File: config.mk
export PLATFORM = ihp-sg13g2
export DESIGN_NAME = mem_arbiter
export DESIGN_NICKNAME = d
export VERILOG_FILES = /design/src/rtl/mem_arbiter.sv
export SDC_FILE = /design/constraint.sdc
export NUM_CORES = 1
export LEC_CHECK = 0
export ABC_AREA = 1
export BUFFER_PORTS_ARGS = -buffer_cell sg13g2_buf_2
export CORE_MARGIN = 24
export CORE_UTILIZATION = 30
export CTS_CLUSTER_SIZE = 4
export DETAILED_ROUTE_END_ITERATION = 8
export MAX_ROUTING_LAYER = Metal4
export PLACE_DENSITY_LB_ADDON = 0.08
export SLEW_MARGIN = 30
export SYNTH_ARGS = -nofsm -noshare
export SYNTH_HDL_FRONTEND = slang
export SYNTH_SLANG_ARGS = --single-unit
export TNS_END_PERCENT = 50
File: constraint.sdc
create_clock -name clk_i -period 1.2 [get_ports clk_i]
set_clock_uncertainty 0.1 [all_clocks]
set_input_delay 0.24 -clock clk_i [delete_from_list [all_inputs] [get_ports clk_i]]
set_output_delay 0.24 -clock clk_i [all_outputs]
set_load 0.01 [all_outputs]
File: src/rtl/mem_arbiter.sv
// Two-port memory arbiter: IF fetch and MEM data share one memory port (optional round-robin via MEM_ARBITER_RR_EN).
// Latency: request sampled in IDLE -> m_req_o next cycle -> done one cycle after m_ack_i; minimum 3 cycles per transaction.
// Backpressure: stalls each pipeline stage while its request is pending; memory throttles via m_ack_i; one transaction in flight.
module mem_arbiter #(
    parameter int ADDR_W = 32,
    parameter int DATA_W = 32
) (
    input  logic              clk_i,
    input  logic              rst_i,
    // instruction side
    input  logic              if_req_i,
    input  logic [ADDR_W-1:0] if_addr_i,
    output logic [DATA_W-1:0] if_rdata_o,
    output logic              if_done_o,
    output logic              if_stall_o,
    // data side
    input  logic              d_req_i,
    input  logic              d_we_i,
    input  logic [ADDR_W-1:0] d_addr_i,
    input  logic [DATA_W-1:0] d_wdata_i,
    output logic [DATA_W-1:0] d_rdata_o,
    output logic              d_done_o,
    output logic              d_stall_o,
    // shared memory
    output logic              m_req_o,
    output logic              m_we_o,
    output logic [ADDR_W-1:0] m_addr_o,
    output logic [DATA_W-1:0] m_wdata_o,
    input  logic [DATA_W-1:0] m_rdata_i,
    input  logic              m_ack_i,
    // status
    output logic              busy_o,
    output logic              grant_o
);

    typedef enum logic [1:0] {
        S_IDLE  = 2'd0,
        S_GRANT = 2'd1,
        S_DONE  = 2'd2
    } state_t;

    state_t r_state;
    logic   w_any_req;
    logic   w_pick_d;

`ifdef MEM_ARBITER_RR_EN
    // 1 = data port owned the most recent grant, 0 = IF port
    logic   r_last_d;

    // On a tie, hand the memory to whichever port did not win last time
    always_comb begin
        w_any_req = if_req_i | d_req_i;
        if (if_req_i && d_req_i) begin
            w_pick_d = ~r_last_d;
        end else begin
            w_pick_d = d_req_i;
        end
    end

    // Remember the owner of every grant so ties alternate
    always_ff @(posedge clk_i or negedge rst_i) begin
        if (!rst_i) begin
            r_last_d <= 1'b0;
        end else if (r_state == S_IDLE && w_any_req) begin
            r_last_d <= w_pick_d;
        end
    end
`else
    // Fixed priority: the data port always wins a tie
    always_comb begin
        w_any_req = if_req_i | d_req_i;
        w_pick_d  = d_req_i;
    end
`endif

    // Stalls drop in the same cycle as the done pulse so the stage can advance
    assign if_stall_o = if_req_i & ~if_done_o;
    assign d_stall_o  = d_req_i  & ~d_done_o;

    // Arbitration FSM; every output is registered here
    always_ff @(posedge clk_i or negedge rst_i) begin
        if (!rst_i) begin
            r_state    <= S_IDLE;
            m_req_o    <= 1'b0;
            m_we_o     <= 1'b0;
            m_addr_o   <= '0;
            m_wdata_o  <= '0;
            if_rdata_o <= '0;
            d_rdata_o  <= '0;
            if_done_o  <= 1'b0;
            d_done_o   <= 1'b0;
            busy_o     <= 1'b0;
            grant_o    <= 1'b0;
        end else begin
            case (r_state)
                S_IDLE: begin
                    if (w_any_req) begin
                        // Latch the winner's operands so later requester changes cannot disturb the bus
                        grant_o <= w_pick_d;
                        m_req_o <= 1'b1;
                        busy_o  <= 1'b1;
                        r_state <= S_GRANT;
                        if (w_pick_d) begin
                            m_we_o    <= d_we_i;
                            m_addr_o  <= d_addr_i;
                            m_wdata_o <= d_wdata_i;
                        end else begin
                            m_we_o    <= 1'b0;
                            m_addr_o  <= if_addr_i;
                            m_wdata_o <= '0;
                        end
                    end
                end
                S_GRANT: begin
                    // Completes even if the owner has since dropped its request
                    if (m_ack_i) begin
                        m_req_o <= 1'b0;
                        r_state <= S_DONE;
                        if (grant_o) begin
                            d_done_o <= 1'b1;
                            if (!m_we_o) begin
                                d_rdata_o <= m_rdata_i;
                            end
                        end else begin
                            if_done_o  <= 1'b1;
                            if_rdata_o <= m_rdata_i;
                        end
                    end
                end
                S_DONE: begin
                    if_done_o <= 1'b0;
                    d_done_o  <= 1'b0;
                    busy_o    <= 1'b0;
                    r_state   <= S_IDLE;
                end
                default: begin
                    r_state   <= S_IDLE;
                    m_req_o   <= 1'b0;
                    if_done_o <= 1'b0;
                    d_done_o  <= 1'b0;
                    busy_o    <= 1'b0;
                end
            endcase
        end
    end

endmodule

**After elaboration in Yosys (flattened, before gate mapping)**

Index checks and enable logic that the tools add are counted.
Widths: inputs -> output; s select.

- Output and inout bits: 136
- Flip-flop bits (word level): 136
- Bits of input ports: 134

- Bitwise operators: 10
- Equal/unequal tests: 6
- Muxes and demuxes: 16
- Reduce and logical (&&, ||, !) cells: 9

Operators by type and width:

| operator | number |
|---|---|
| $mux 32 | 2 |
| $reduce_and 3->1 | 4 |
| $ne 2x2->1 const B | 4 |
| $mux 1 | 7 |
| $not 1->1 | 7 |
| $pmux 1 s2 | 3 |
| $reduce_and 2->1 | 3 |
| $mux 2 | 2 |
| $pmux 2 s2 | 1 |
| $reduce_and 4->1 | 1 |
| $pmux 1 s3 | 1 |
| $and 1x1->1 | 2 |
| $eq 2x1->1 const B | 1 |
| $eq 2x2->1 const B | 1 |
| $logic_not 2->1 | 1 |
| $or 1x1->1 | 1 |

**Longest topological paths before layout**

Gate-level depths: netlist of run 1.

- Depth in word-level cells: 3
- Gate-level depth with buffers: 7
- Gate-level depth less buffers: 6

**Worst setup path before layout of run 1**

OpenSTA, ideal clock, no wires.

- Path type: input -> output
- Start: input d_req_i
- End: output d_stall_o
- Setup slack: 0.134 ns
- Arrival: 0.726 ns
- Stages: 5
- Buffers on the path: 3
- Path through: buf_4 -> buf_2 -> buf_1 -> inv_1 -> nor2_1

- Cells in the longest elaborated chain, start to end: 1

Ends and longest elaborated chain:

| item | line | source |
|---|---|---|
| from (decl) | 17 | `input logic d_req_i,` |
| $and 1x1->1 | 78 | `assign d_stall_o = d_req_i & ~d_done_o;` |
| to (decl) | 23 | `output logic d_stall_o,` |

No other way between the ends.

**Worst setup path in the final report of run 1**

- Start: register r_state[1]
- End: register d_rdata_o[29]

- Cells in the longest elaborated chain, start to end: 2

Ends and longest elaborated chain:

| item | line | source |
|---|---|---|
| from (decl) | 42 | `state_t r_state;` |
| from (signal assigned) | 83 | `r_state <= S_IDLE;` |
| from (signal assigned) | 102 | `r_state <= S_GRANT;` |
| from (signal assigned) | 118 | `r_state <= S_DONE;` |
| $eq 2x1->1 | 95 | `case (r_state)` |
| $reduce_and 4->1 (no line) | n/a |  |
| to (signal assigned) | 122 | `d_rdata_o <= m_rdata_i;` |
| to (decl) | 21 | `output logic [DATA_W-1:0] d_rdata_o,` |

No other way between the ends.
A chain may end at the register's enable or synchronous reset.

==> results of run 1 <==
## critical path: cells and delay by family (launching register included)
family | cells | cell delay (ns)
DFF | 1 | 0.21
and+or+nand+nor | 3 | 0.31
buffers and inverters | 3 | 0.37
## cells in the final DEF (no fill, tap or decap), types with 3 or more instances in the layout
master,synthesis,final
nor3_1,32,32
buf_2,20,297
dfrbpq_1,136,136
buf_4,2,15
dlygate4sd3_1,0,69
nor2_1,69,68
inv_1,70,78
buf_1,21,53
buf_16,0,16
buf_8,1,48
o21ai_1,69,69
nand2_1,236,236
nor2_2,2,3
nand3_1,34,34
## report_power, final
group | switching, W | total (W) | internal [W]
clock network | 0.00165 | 0.00561 | 0.00397
logic | 0.00278 | 0.00522 | 0.00244
registers | 0.000693 | 0.00965 | 0.00895
## flip-flops by register name, summed over array words and instances, names as in the netlist
name,cells
r_state,2
d_done_o,1
m_wdata_o,32
m_we_o,1
grant_o,1
if_rdata_o,32
m_addr_o,32
busy_o,1
m_req_o,1
d_rdata_o,32
if_done_o,1
## logic make-up after synthesis
kind of cell | Yosys count | synth area share, %
flops | 136 | 60.9
buf+inv | 116 | 7.15
simple gates | 377 | 26.3
compound gates | 69 | 5.72
## stage by stage
stage	hold WS, ns	instances	setup TNS, ns	area [sq um]
3_3_place_gp	0.176	1031	-0.544	14100
5_1_grt	0.00802	1160	-0.00230	16900
6_report	0.0231	1160	0	16900
3_5_place_dp	0.179	1031	-4.50	14100
2_1_floorplan	0.191	698	0	10900
4_1_cts	0.000808	1159	0	16800
## cell type report
type / instances / area, sq um / area share [%]
clock inverter: 8 / 43.5 / 0.258
timing repair buffer: 449 / 4780 / 28.3
inverter: 72 / 396 / 2.34
sequential: 136 / 6660 / 39.5
multi-input combinational: 446 / 3500 / 20.7
clock buffer: 49 / 1500 / 8.91
## worst min path at each step
stage          slack (ns)            end  cells past startpoint     startpoint
3_3_place_gp         0.18  if_rdata_o[0]                      2  if_rdata_o[0]
4_1_cts            0.0008   m_addr_o[17]                      5   d_addr_i[17]
5_1_grt             0.008   m_addr_o[27]                      5   d_addr_i[27]
6_report             0.02   m_addr_o[13]                      5   d_addr_i[13]
3_5_place_dp         0.18  if_rdata_o[9]                      2  if_rdata_o[9]
2_1_floorplan        0.19  if_rdata_o[0]                      2  if_rdata_o[0]
## routing by layer
metal / GRT usage (%) / wire length [um] / vias up
Metal1: - / - / 3195
Metal2: 16.9 / 16200 / 2532
Metal3: 13.0 / 15600 / 28
Metal4: 0 / 240 / 0
Metal5: - / 0 / -
## timing repair
| item | 4_1_cts | 5_1_grt |
|---|---|---|
| gates resized for setup | 1 | 12 |
| pin swaps | 0 | 1 |
| setup buffers | 2 | 1 |
| setup endpoints to repair | 18 | 83 |
| gates cloned | 0 | 0 |
| hold buffers | 69 | 0 |
| hold endpoints to repair | 99 | 0 |
==> qor.yml, run 1 <==
global_route_usage_over_all_layers_pct: 10.2
design.portCount: 270
insertedDiodeCount: 0
max_fanout_violation_count: 1
worstMarginPinSlew_ns: 0.239
final-hold-violation-count: 0
drive_gt1_share_pct: 33.0
die_h_um: 239
crit_path_start_kind: "flop"
ff2ff_setup_slack_ns: 0.09
worst_skew_pair.late_latency_ns: 0.37
critical_path.max_fanout: 8
run_status: "finished, violations left"
synth.ff_latch_count: 136
route.final.wire_length_mm: 32.0
power.density_nw_per_um2: 1210
cellLeakagePower_nw: 1280
fill_cells: 2142
clock-sinks: 136
cts_buffers: 49
port-buffer-count: 269
violations: "fanout limit"
cap_violations: 0
crit_chain: "inv_2 > nand3_1 > buf_2 > buf_4 > nor3_1 > nor2_1"
syn-mean-instance-area_sq_um: 15.7
detailedPlace.worstSlack_ns: -0.141
gp_routability_congestion: 0.730
synthesis.yosys.warnings: 1
timing.slew.headroom_pct: 90.5
r2r.worst_path.cells: 6
antenna_found_initial: 0
rows: 49
master_cell_of_the_clock_root_buffer: "buf_8"
core_area_sq_um: 35300
floorplan.tapcells: 0
most_frequent_cells_after_synthesis: "nand2_1 (236), dfrbpq_1 (136), inv_1 (70)"
fraction_of_synthesized_cell_area_taken_by_the_top_area_cell_type_pct: 60.9
dp_hpwl_mm: 25.5
grt_first_pass_wirelength_mm: 47.0
finalCritPeriodShare_pct: 92.5
post_synth_main_area_contributors: "dfrbpq_1 (61%), nand2_1 (16%), o21ai_1 (5.7%)"
syn_nets: 832
syn_to_final_growth_pct: 54.3
final.min_clock_period_ns: 1.11
max_stage_delay_ns: 0.21
tritoncts: "done"
cpMaxStageDelayCell: "dfrbpq_1"
chipWidth_um: 239
irDropWorstVdd_mv: 22.8
critPathCapture: "d_rdata_o[29]"
synthCells: 698
ctsHtreeMaxLevel: 5
final_setup_viols: 0
critical_path.reg2reg.endpoint: "d_rdata_o[29]"
netlist_area_before_placement_sq_um: 10900
maxClockFrequency_ghz: 0.901
finish.net_count: 1288
detail_route.iter0.violations: 167
drt-vias-per-instance: 4.96
wl_per_cell_um: 27.6
synthMostInstantiatedCell: "nand2_1"
min-delay-path-class: "primary input to flop"
dr_total_vias: 5755
grt_pass1_vias: 6456
netlist.top_cell.by_area: "dfrbpq_1"
finalMaxSlewViolations: 0
timing.critical_path.from: "r_state[1]"
cts.path.max_buffers: 3
worst-endpoint-required_ns: 1.34
dr.pass1.iters: 4
ant_nets: 0
floorplan.die_area_sq_um: 57100
crit_arrival_ns: 1.25
fin_util_pct: 47.8
setup_ws_ns: 0.0900
clk_pin_slew_worst_paths_ns: 0.02
ys_seq_area_share_pct: 60.9
timing.setup.critical_path_class: "flop to flop"
synth_cell_types: 16
largest_net_degree_at_the_start_of_global_routing: 17
rr_startpoint: "r_state[1]"
ys.flop_type: "dfrbpq_1"
power_w: 0.0205
initial_core_util_pct: 31.0
grt.overflow.total: 0
drcViolationCount: 0
end_kind: "flop"
(Power assumes the default switching activity.)
==> run 2, diff against run 1 <==
--- a/config.mk
+++ b/config.mk
@@ -6,13 +6,14 @@
 export NUM_CORES = 1
 export LEC_CHECK = 0
 export ABC_AREA = 1
-export BUFFER_PORTS_ARGS = -buffer_cell sg13g2_buf_2
 export CORE_MARGIN = 24
 export CORE_UTILIZATION = 30
 export CTS_CLUSTER_SIZE = 4
 export DETAILED_ROUTE_END_ITERATION = 8
+export DONT_BUFFER_PORTS = 1
 export MAX_ROUTING_LAYER = Metal4
 export PLACE_DENSITY_LB_ADDON = 0.08
+export RECOVER_POWER = 25
 export SLEW_MARGIN = 30
 export SYNTH_ARGS = -nofsm -noshare
 export SYNTH_HDL_FRONTEND = slang
==> qor.yml, run 2 (synthesis results as in run 1) <==
clk_pin_slew_worst_paths_ns: 0.03  # about the same
final_common_cell: "nand2_1"
dr.pass1.iters: 4  # unchanged
instances_no_fill: 918  # -21%
floorplan.die_area_sq_um: 57100  # unchanged
crit_chain: "dlygate4sd3_1 > buf_1 > buf_1 > o21ai_1 > nand2_1 > nand2_1"
detail_route.iter0.violations: 322  # +93%
internal_power_w: 0.0143  # -7.0%
critical_path.max_fanout: 54  # +46
core_area_sq_um: 35300  # unchanged
cap_violations: 0  # unchanged
power.density_nw_per_um2: 1260  # +4.2%
worst_skew_pair.late_latency_ns: 0.37  # about the same
largest_net_degree_at_the_start_of_global_routing: 137  # +120
drt-vias-per-instance: 5.77  # +16%
power.switching_fraction_pct: 25.2  # +0.20 points
port-buffer-count: 0  # -100%
clock-sinks: 136  # unchanged
cpLargestDelayFamily: "buffers and inverters"
ant_nets: 0  # unchanged
master_cell_of_the_clock_root_buffer: "buf_8"
initial_core_util_pct: 31.0  # unchanged
power.share.sequential_pct: 55.2  # +8.1 points
final_cell_mix: "nand2_1 (236), dlygate4sd3_1 (146), dfrbpq_1 (135), inv_1 (78), o21ai_1 (69)"
finalCritPeriodShare_pct: 93.5  # +0.96 points
design.portCount: 270  # unchanged
cpMaxStageDelayCell: "dlygate4sd3_1"
fin_util_pct: 42.8  # -5.0 points
crit_arrival_ns: 1.26  # about the same
max_fanout_violation_count: 2  # +1
placed_cells_incl_taps: 709  # -31%
finalMaxSlewViolations: 0  # unchanged
share_clk_of_total_power_pct: 29.6  # +2.2 points
comb_pwr_share_pct: 15.2  # -10 points
timing.setup.critical_path_class: "primary input to flop"
dr_total_vias: 5293  # -8.0%
finalHoldWorstSlack_ns: -0.106  # -0.130 ns
violations: "hold timing, fanout limit"
drcViolationCount: 0  # unchanged
final.min_clock_period_ns: 1.12  # +0.0115 ns
global_route_usage_over_all_layers_pct: 9.88  # -0.32 points
worst-endpoint-required_ns: 1.34  # about the same
min-delay-path-class: "primary input to flop"
cts.path.max_buffers: 3  # unchanged
grt_first_pass_wirelength_mm: 45.6  # -3.0%
timing.slew.headroom_pct: 86.1  # -4.4 points
crit_path_start_kind: "primary input"
finish.net_count: 1046  # -19%
grt.overflow.total: 0  # unchanged
syn_to_final_growth_pct: 38.1
gp_routability_congestion: 0.745  # +2.1%
cts_buffers: 49  # unchanged
end_kind: "flop"
drive_gt1_share_pct: 10.0  # -23 points
route.final.wire_length_mm: 31.4  # -2.2%
irDropWorstVdd_mv: 20.4  # -11%
max_stage_delay_ns: 0.35  # +0.14 ns
chipWidth_um: 239  # unchanged
floorplan.tapcells: 0  # unchanged
grt_pass1_vias: 5592  # -13%
antenna_found_initial: 0  # unchanged
run_status: "finished, violations left"
net-switching-power_w: 0.00481  # -6.0%
worstMarginPinSlew_ns: 0.349  # +0.109 ns
rows: 49  # unchanged
maxClockFrequency_ghz: 0.892  # -1.0%
ctsHtreeMaxLevel: 5  # unchanged
insertedDiodeCount: 0  # unchanged
cellLeakagePower_nw: 1390  # +9.0%
dp_hpwl_mm: 22.2  # -13%
final_setup_viols: 0  # unchanged
tritoncts: "done"
die_h_um: 239  # unchanged
final-hold-violation-count: 76  # +76
wl_per_cell_um: 34.2  # +24%
critical_path_buf_inv_count: 3  # unchanged
-- run 2: cell types whose count changed in the layout (fill, tap and decap cells not counted) --
cell,previous run,this run
dlygate4sd3_1,69,146
dfrbpq_1,136,135
buf_8,48,38
buf_4,15,7
buf_1,53,26
buf_2,297,23
dfrbpq_2,0,1
-- run 2: cell type report --
| cell class | count | area, sq um |
|---|---|---|
| Clock inverter | 8 | 43.5 |
| Multi-Input combinational cell | 446 | 3500 |
| Fill cell | 2084 | 20200 |
| Clock buffer | 49 | 1500 |
| Sequential cell | 136 | 6660 |
| Inverter | 72 | 396 |
| Timing Repair Buffer | 207 | 3000 |
-- run 2: timing repair --
action / CTS / global route
pin swaps: 0 / 3
setup buffers: 0 / 3
hold buffers: 145 / 2
setup endpoints to repair: 1 / 17
hold endpoints to repair: 190 / 81
gates resized for setup: 1 / 3
-- run 2: worst reg2reg max path: stages, from the launching register on --
cell      delay (ns)
dfrbpq_1        0.23
nor2_1          0.07
o21ai_1         0.08
buf_8           0.13
buf_2           0.09
buf_1           0.16
nand2_1         0.08
o21ai_1         0.06
-- run 2: power groups by stage --
stage | combinational [W] | clock [W] | sequential (W)
CTS | 0.00287 | 0.00577 | 0.0107
global route | 0.00332 | 0.00599 | 0.0108
finish | 0.00290 | 0.00565 | 0.0106
global placement | 0.00247 | 0 | 0.0107
detailed placement | 0.00253 | 0 | 0.0107
floorplan | 0.00177 | 0 | 0.00997
-- run 2: per-stage QoR --
stage	total power (W)	cell area, sq um	worst slack [ns]	setup TNS, ns
floorplan	0.0117	10900	0.134	0
global placement	0.0132	11100	0.0831	0
detailed placement	0.0132	11100	0.0345	0
CTS	0.0193	15000	0.0300	0
global route	0.0201	15100	-0.00414	-0.00414
finish	0.0191	15100	0.0785	0
-- run 2: worst paths after layout --
| check | start | end | slack, ns | cells after the start |
|---|---|---|---|---|
| max | d_req_i | m_addr_o[27] | 0.08 | 6 |
| min | m_ack_i | if_rdata_o[29] | -0.11 | 2 |
| max reg2reg | r_state[0] | m_wdata_o[3] | 0.08 | 7 |
| min reg2reg | r_state[1] | busy_o | 0.21 | 1 |
| max in group asynchronous | rst_i | m_addr_o[7] | 0.31 | 2 |
| min in group asynchronous | rst_i | m_addr_o[4] | -0.08 | 0 |
-- run 2: metal layers --
layer	wire length, um	GRT usage [%]	up-vias
Metal5	0	-	-
Metal4	682	0	0
Metal2	15900	17.0	2489
Metal3	14800	12.0	92
Metal1	-	-	2712
==> run 3, diff against run 2 <==
--- a/config.mk
+++ b/config.mk
@@ -7,7 +7,7 @@
 export LEC_CHECK = 0
 export ABC_AREA = 1
 export CORE_MARGIN = 24
-export CORE_UTILIZATION = 30
+export CORE_UTILIZATION = 35
 export CTS_CLUSTER_SIZE = 4
 export DETAILED_ROUTE_END_ITERATION = 8
 export DONT_BUFFER_PORTS = 1
==> qor.yml, run 3 (synthesis results as in run 1) <==
core_area_sq_um: 30700  # -13%
violations: "hold timing, fanout limit"
ant_nets: 0  # unchanged
metal3_wl_mm: 14.5  # -1.8%
syn_to_final_growth_pct: 38.6
finalInstanceArea_sq_um: 15200  # +0.35%
max_fanout_violation_count: 3  # +1
cpMaxStageDelayCell: "dfrbpq_1"
crit_chain: "nor2_1"
floorplan.die_area_sq_um: 50500  # -12%
worst-endpoint-required_ns: 0.86  # -0.48 ns
final_cell_mix: "nand2_1 (236), dlygate4sd3_1 (139), dfrbpq_1 (134), inv_1 (78), o21ai_1 (69)"
placed_cells_incl_taps: 714  # +0.71%
antenna_found_initial: 0  # unchanged
timing.setup.critical_path_class: "flop to output pin"
floorplan.tapcells: 0  # unchanged
chipWidth_um: 225  # -5.9%
power_w: 0.0192  # +0.39%
run_status: "finished, violations left"
rsz_0062_raised_after_global_routing: "false"
routed-wl-metal4_um: 700  # +2.6%
tritoncts: "done"
min-delay-path-class: "primary input to flop"
grt_pass1_vias: 5528  # -1.1%
max_stage_delay_ns: 0.23  # -0.12 ns
dr_total_vias: 5296  # +0.057%
wl_per_cell_um: 32.3  # -5.5%
cellLeakagePower_nw: 1110  # -20%
timing.slew.headroom_pct: 74.6  # -11 points
global_route_usage_over_all_layers_pct: 10.8  # +0.93 points
cts.path.max_buffers: 3  # unchanged
crit_arrival_ns: 0.77  # -0.49 ns
dp_hpwl_mm: 21.4  # -3.7%
die_h_um: 225  # -5.9%
cts_buffers: 49  # unchanged
finish.net_count: 1052  # +0.57%
finalMaxSlewViolations: 0  # unchanged
design.portCount: 270  # unchanged
port-buffer-count: 0  # unchanged
drive_gt1_share_pct: 9.52  # -0.50 points
irDropWorstVdd_mv: 18.9  # -7.3%
maxClockFrequency_ghz: 0.904  # +1.4%
drt-vias-per-instance: 5.73  # -0.59%
final-hold-violation-count: 108  # +42%
clock-sinks: 136  # unchanged
dr.pass1.iters: 4  # unchanged
grt_first_pass_wirelength_mm: 44.0  # -3.4%
finalHoldWorstSlack_ns: -0.110  # -0.00336 ns
master_cell_of_the_clock_root_buffer: "buf_8"
detail_route.iter0.violations: 237  # -26%
route.final.wire_length_mm: 29.8  # -4.9%
end_kind: "output pin"
rows: 46  # -6.1%
ff2ff_setup_slack_ns: 0.11  # +0.03 ns
initial_core_util_pct: 35.6  # +4.6 points
final.min_clock_period_ns: 1.11  # -0.0152 ns
instances_no_fill: 924  # +0.65%
maxUsedRoutingLayer: "Metal4"
crit_path_start_kind: "flop"
ctsHtreeMaxLevel: 5  # unchanged
dpl_cell_area_sq_um: 11200  # +0.70%
final_setup_viols: 0  # unchanged
grt.overflow.total: 0  # unchanged
drcViolationCount: 0  # unchanged
worstMarginPinSlew_ns: 0.636  # +0.287 ns
cap_violations: 0  # unchanged
insertedDiodeCount: 0  # unchanged
finalCritPeriodShare_pct: 92.2  # -1.3 points
clk_pin_slew_worst_paths_ns: 0.03  # about the same
final_common_cell: "nand2_1"
gp_routability_congestion: 0.770  # +3.3%
critical_path_buf_inv_count: 0  # -3
largest_net_degree_at_the_start_of_global_routing: 137  # unchanged
tns_ns: 0  # unchanged
metal2_wirelength_mm: 14.6  # -8.1%
worst_skew_pair.late_latency_ns: 0.36  # about the same
power.density_nw_per_um2: 1260  # about the same
critical_path.max_fanout: 3  # -94%
cpLargestDelayFamily: "flip-flops"
[run 3: worst paths after layout]
check                      cells past startpoint            from              to
min in group asynchronous                      0           rst_i     m_addr_o[1]
max in group asynchronous                      1           rst_i  if_rdata_o[11]
max reg2reg                                    8      r_state[1]  if_rdata_o[16]
max                                            1       if_done_o      if_stall_o
min reg2reg                                    2  if_rdata_o[28]  if_rdata_o[28]
min                                            2         m_ack_i   if_rdata_o[7]
[run 3: worst register-to-register path: cells and delay by family (launching register included)]
kind                   cells  stage delay (ns)
AND/OR/NAND/NOR            5             0.44
buffers and inverters      3             0.25
flip-flops                 1             0.19
[run 3: layout make-up]
class	count	area [sq um]
multi-input cells	446	3500
fillers	1704	15500
inverters	72	396
clock buffers	49	1500
clock inverters	8	43.5
repair buffers	213	3050
flip-flops and latches	136	6670
[run 3: timing repair]
item | in CTS | in global routing
endpoints found under the hold margin | 159 | 75
setup buffers | 0 | 8
pin swaps | 0 | 3
endpoints found under the setup margin | 1 | 46
resized for setup | 1 | 9
hold buffers | 139 | 2
[run 3: power breakdown]
part	internal, W	switching, W
logic	0.00146	0.00157
registers	0.00898	0.00156
clock network	0.00396	0.00164
[run 3: stage by stage]
step,hold slack (ns),worst slack [ns],utilization (%)
2_1_floorplan,0.191,0.134,-
3_3_place_gp,0.210,0.0494,36.4
3_5_place_dp,0.211,0.0198,36.4
4_1_cts,-0.118,0.0319,48.9
5_1_grt,-0.116,0.00145,49.4
6_report,-0.110,0.0937,49.4
[run 3: layer usage]
| metal | track usage [%] | vias up |
|---|---|---|
| Metal4 | 0 | 0 |
| Metal5 | - | - |
| Metal2 | 18.3 | 2458 |
| Metal3 | 13.4 | 113 |
| Metal1 | - | 2725 |
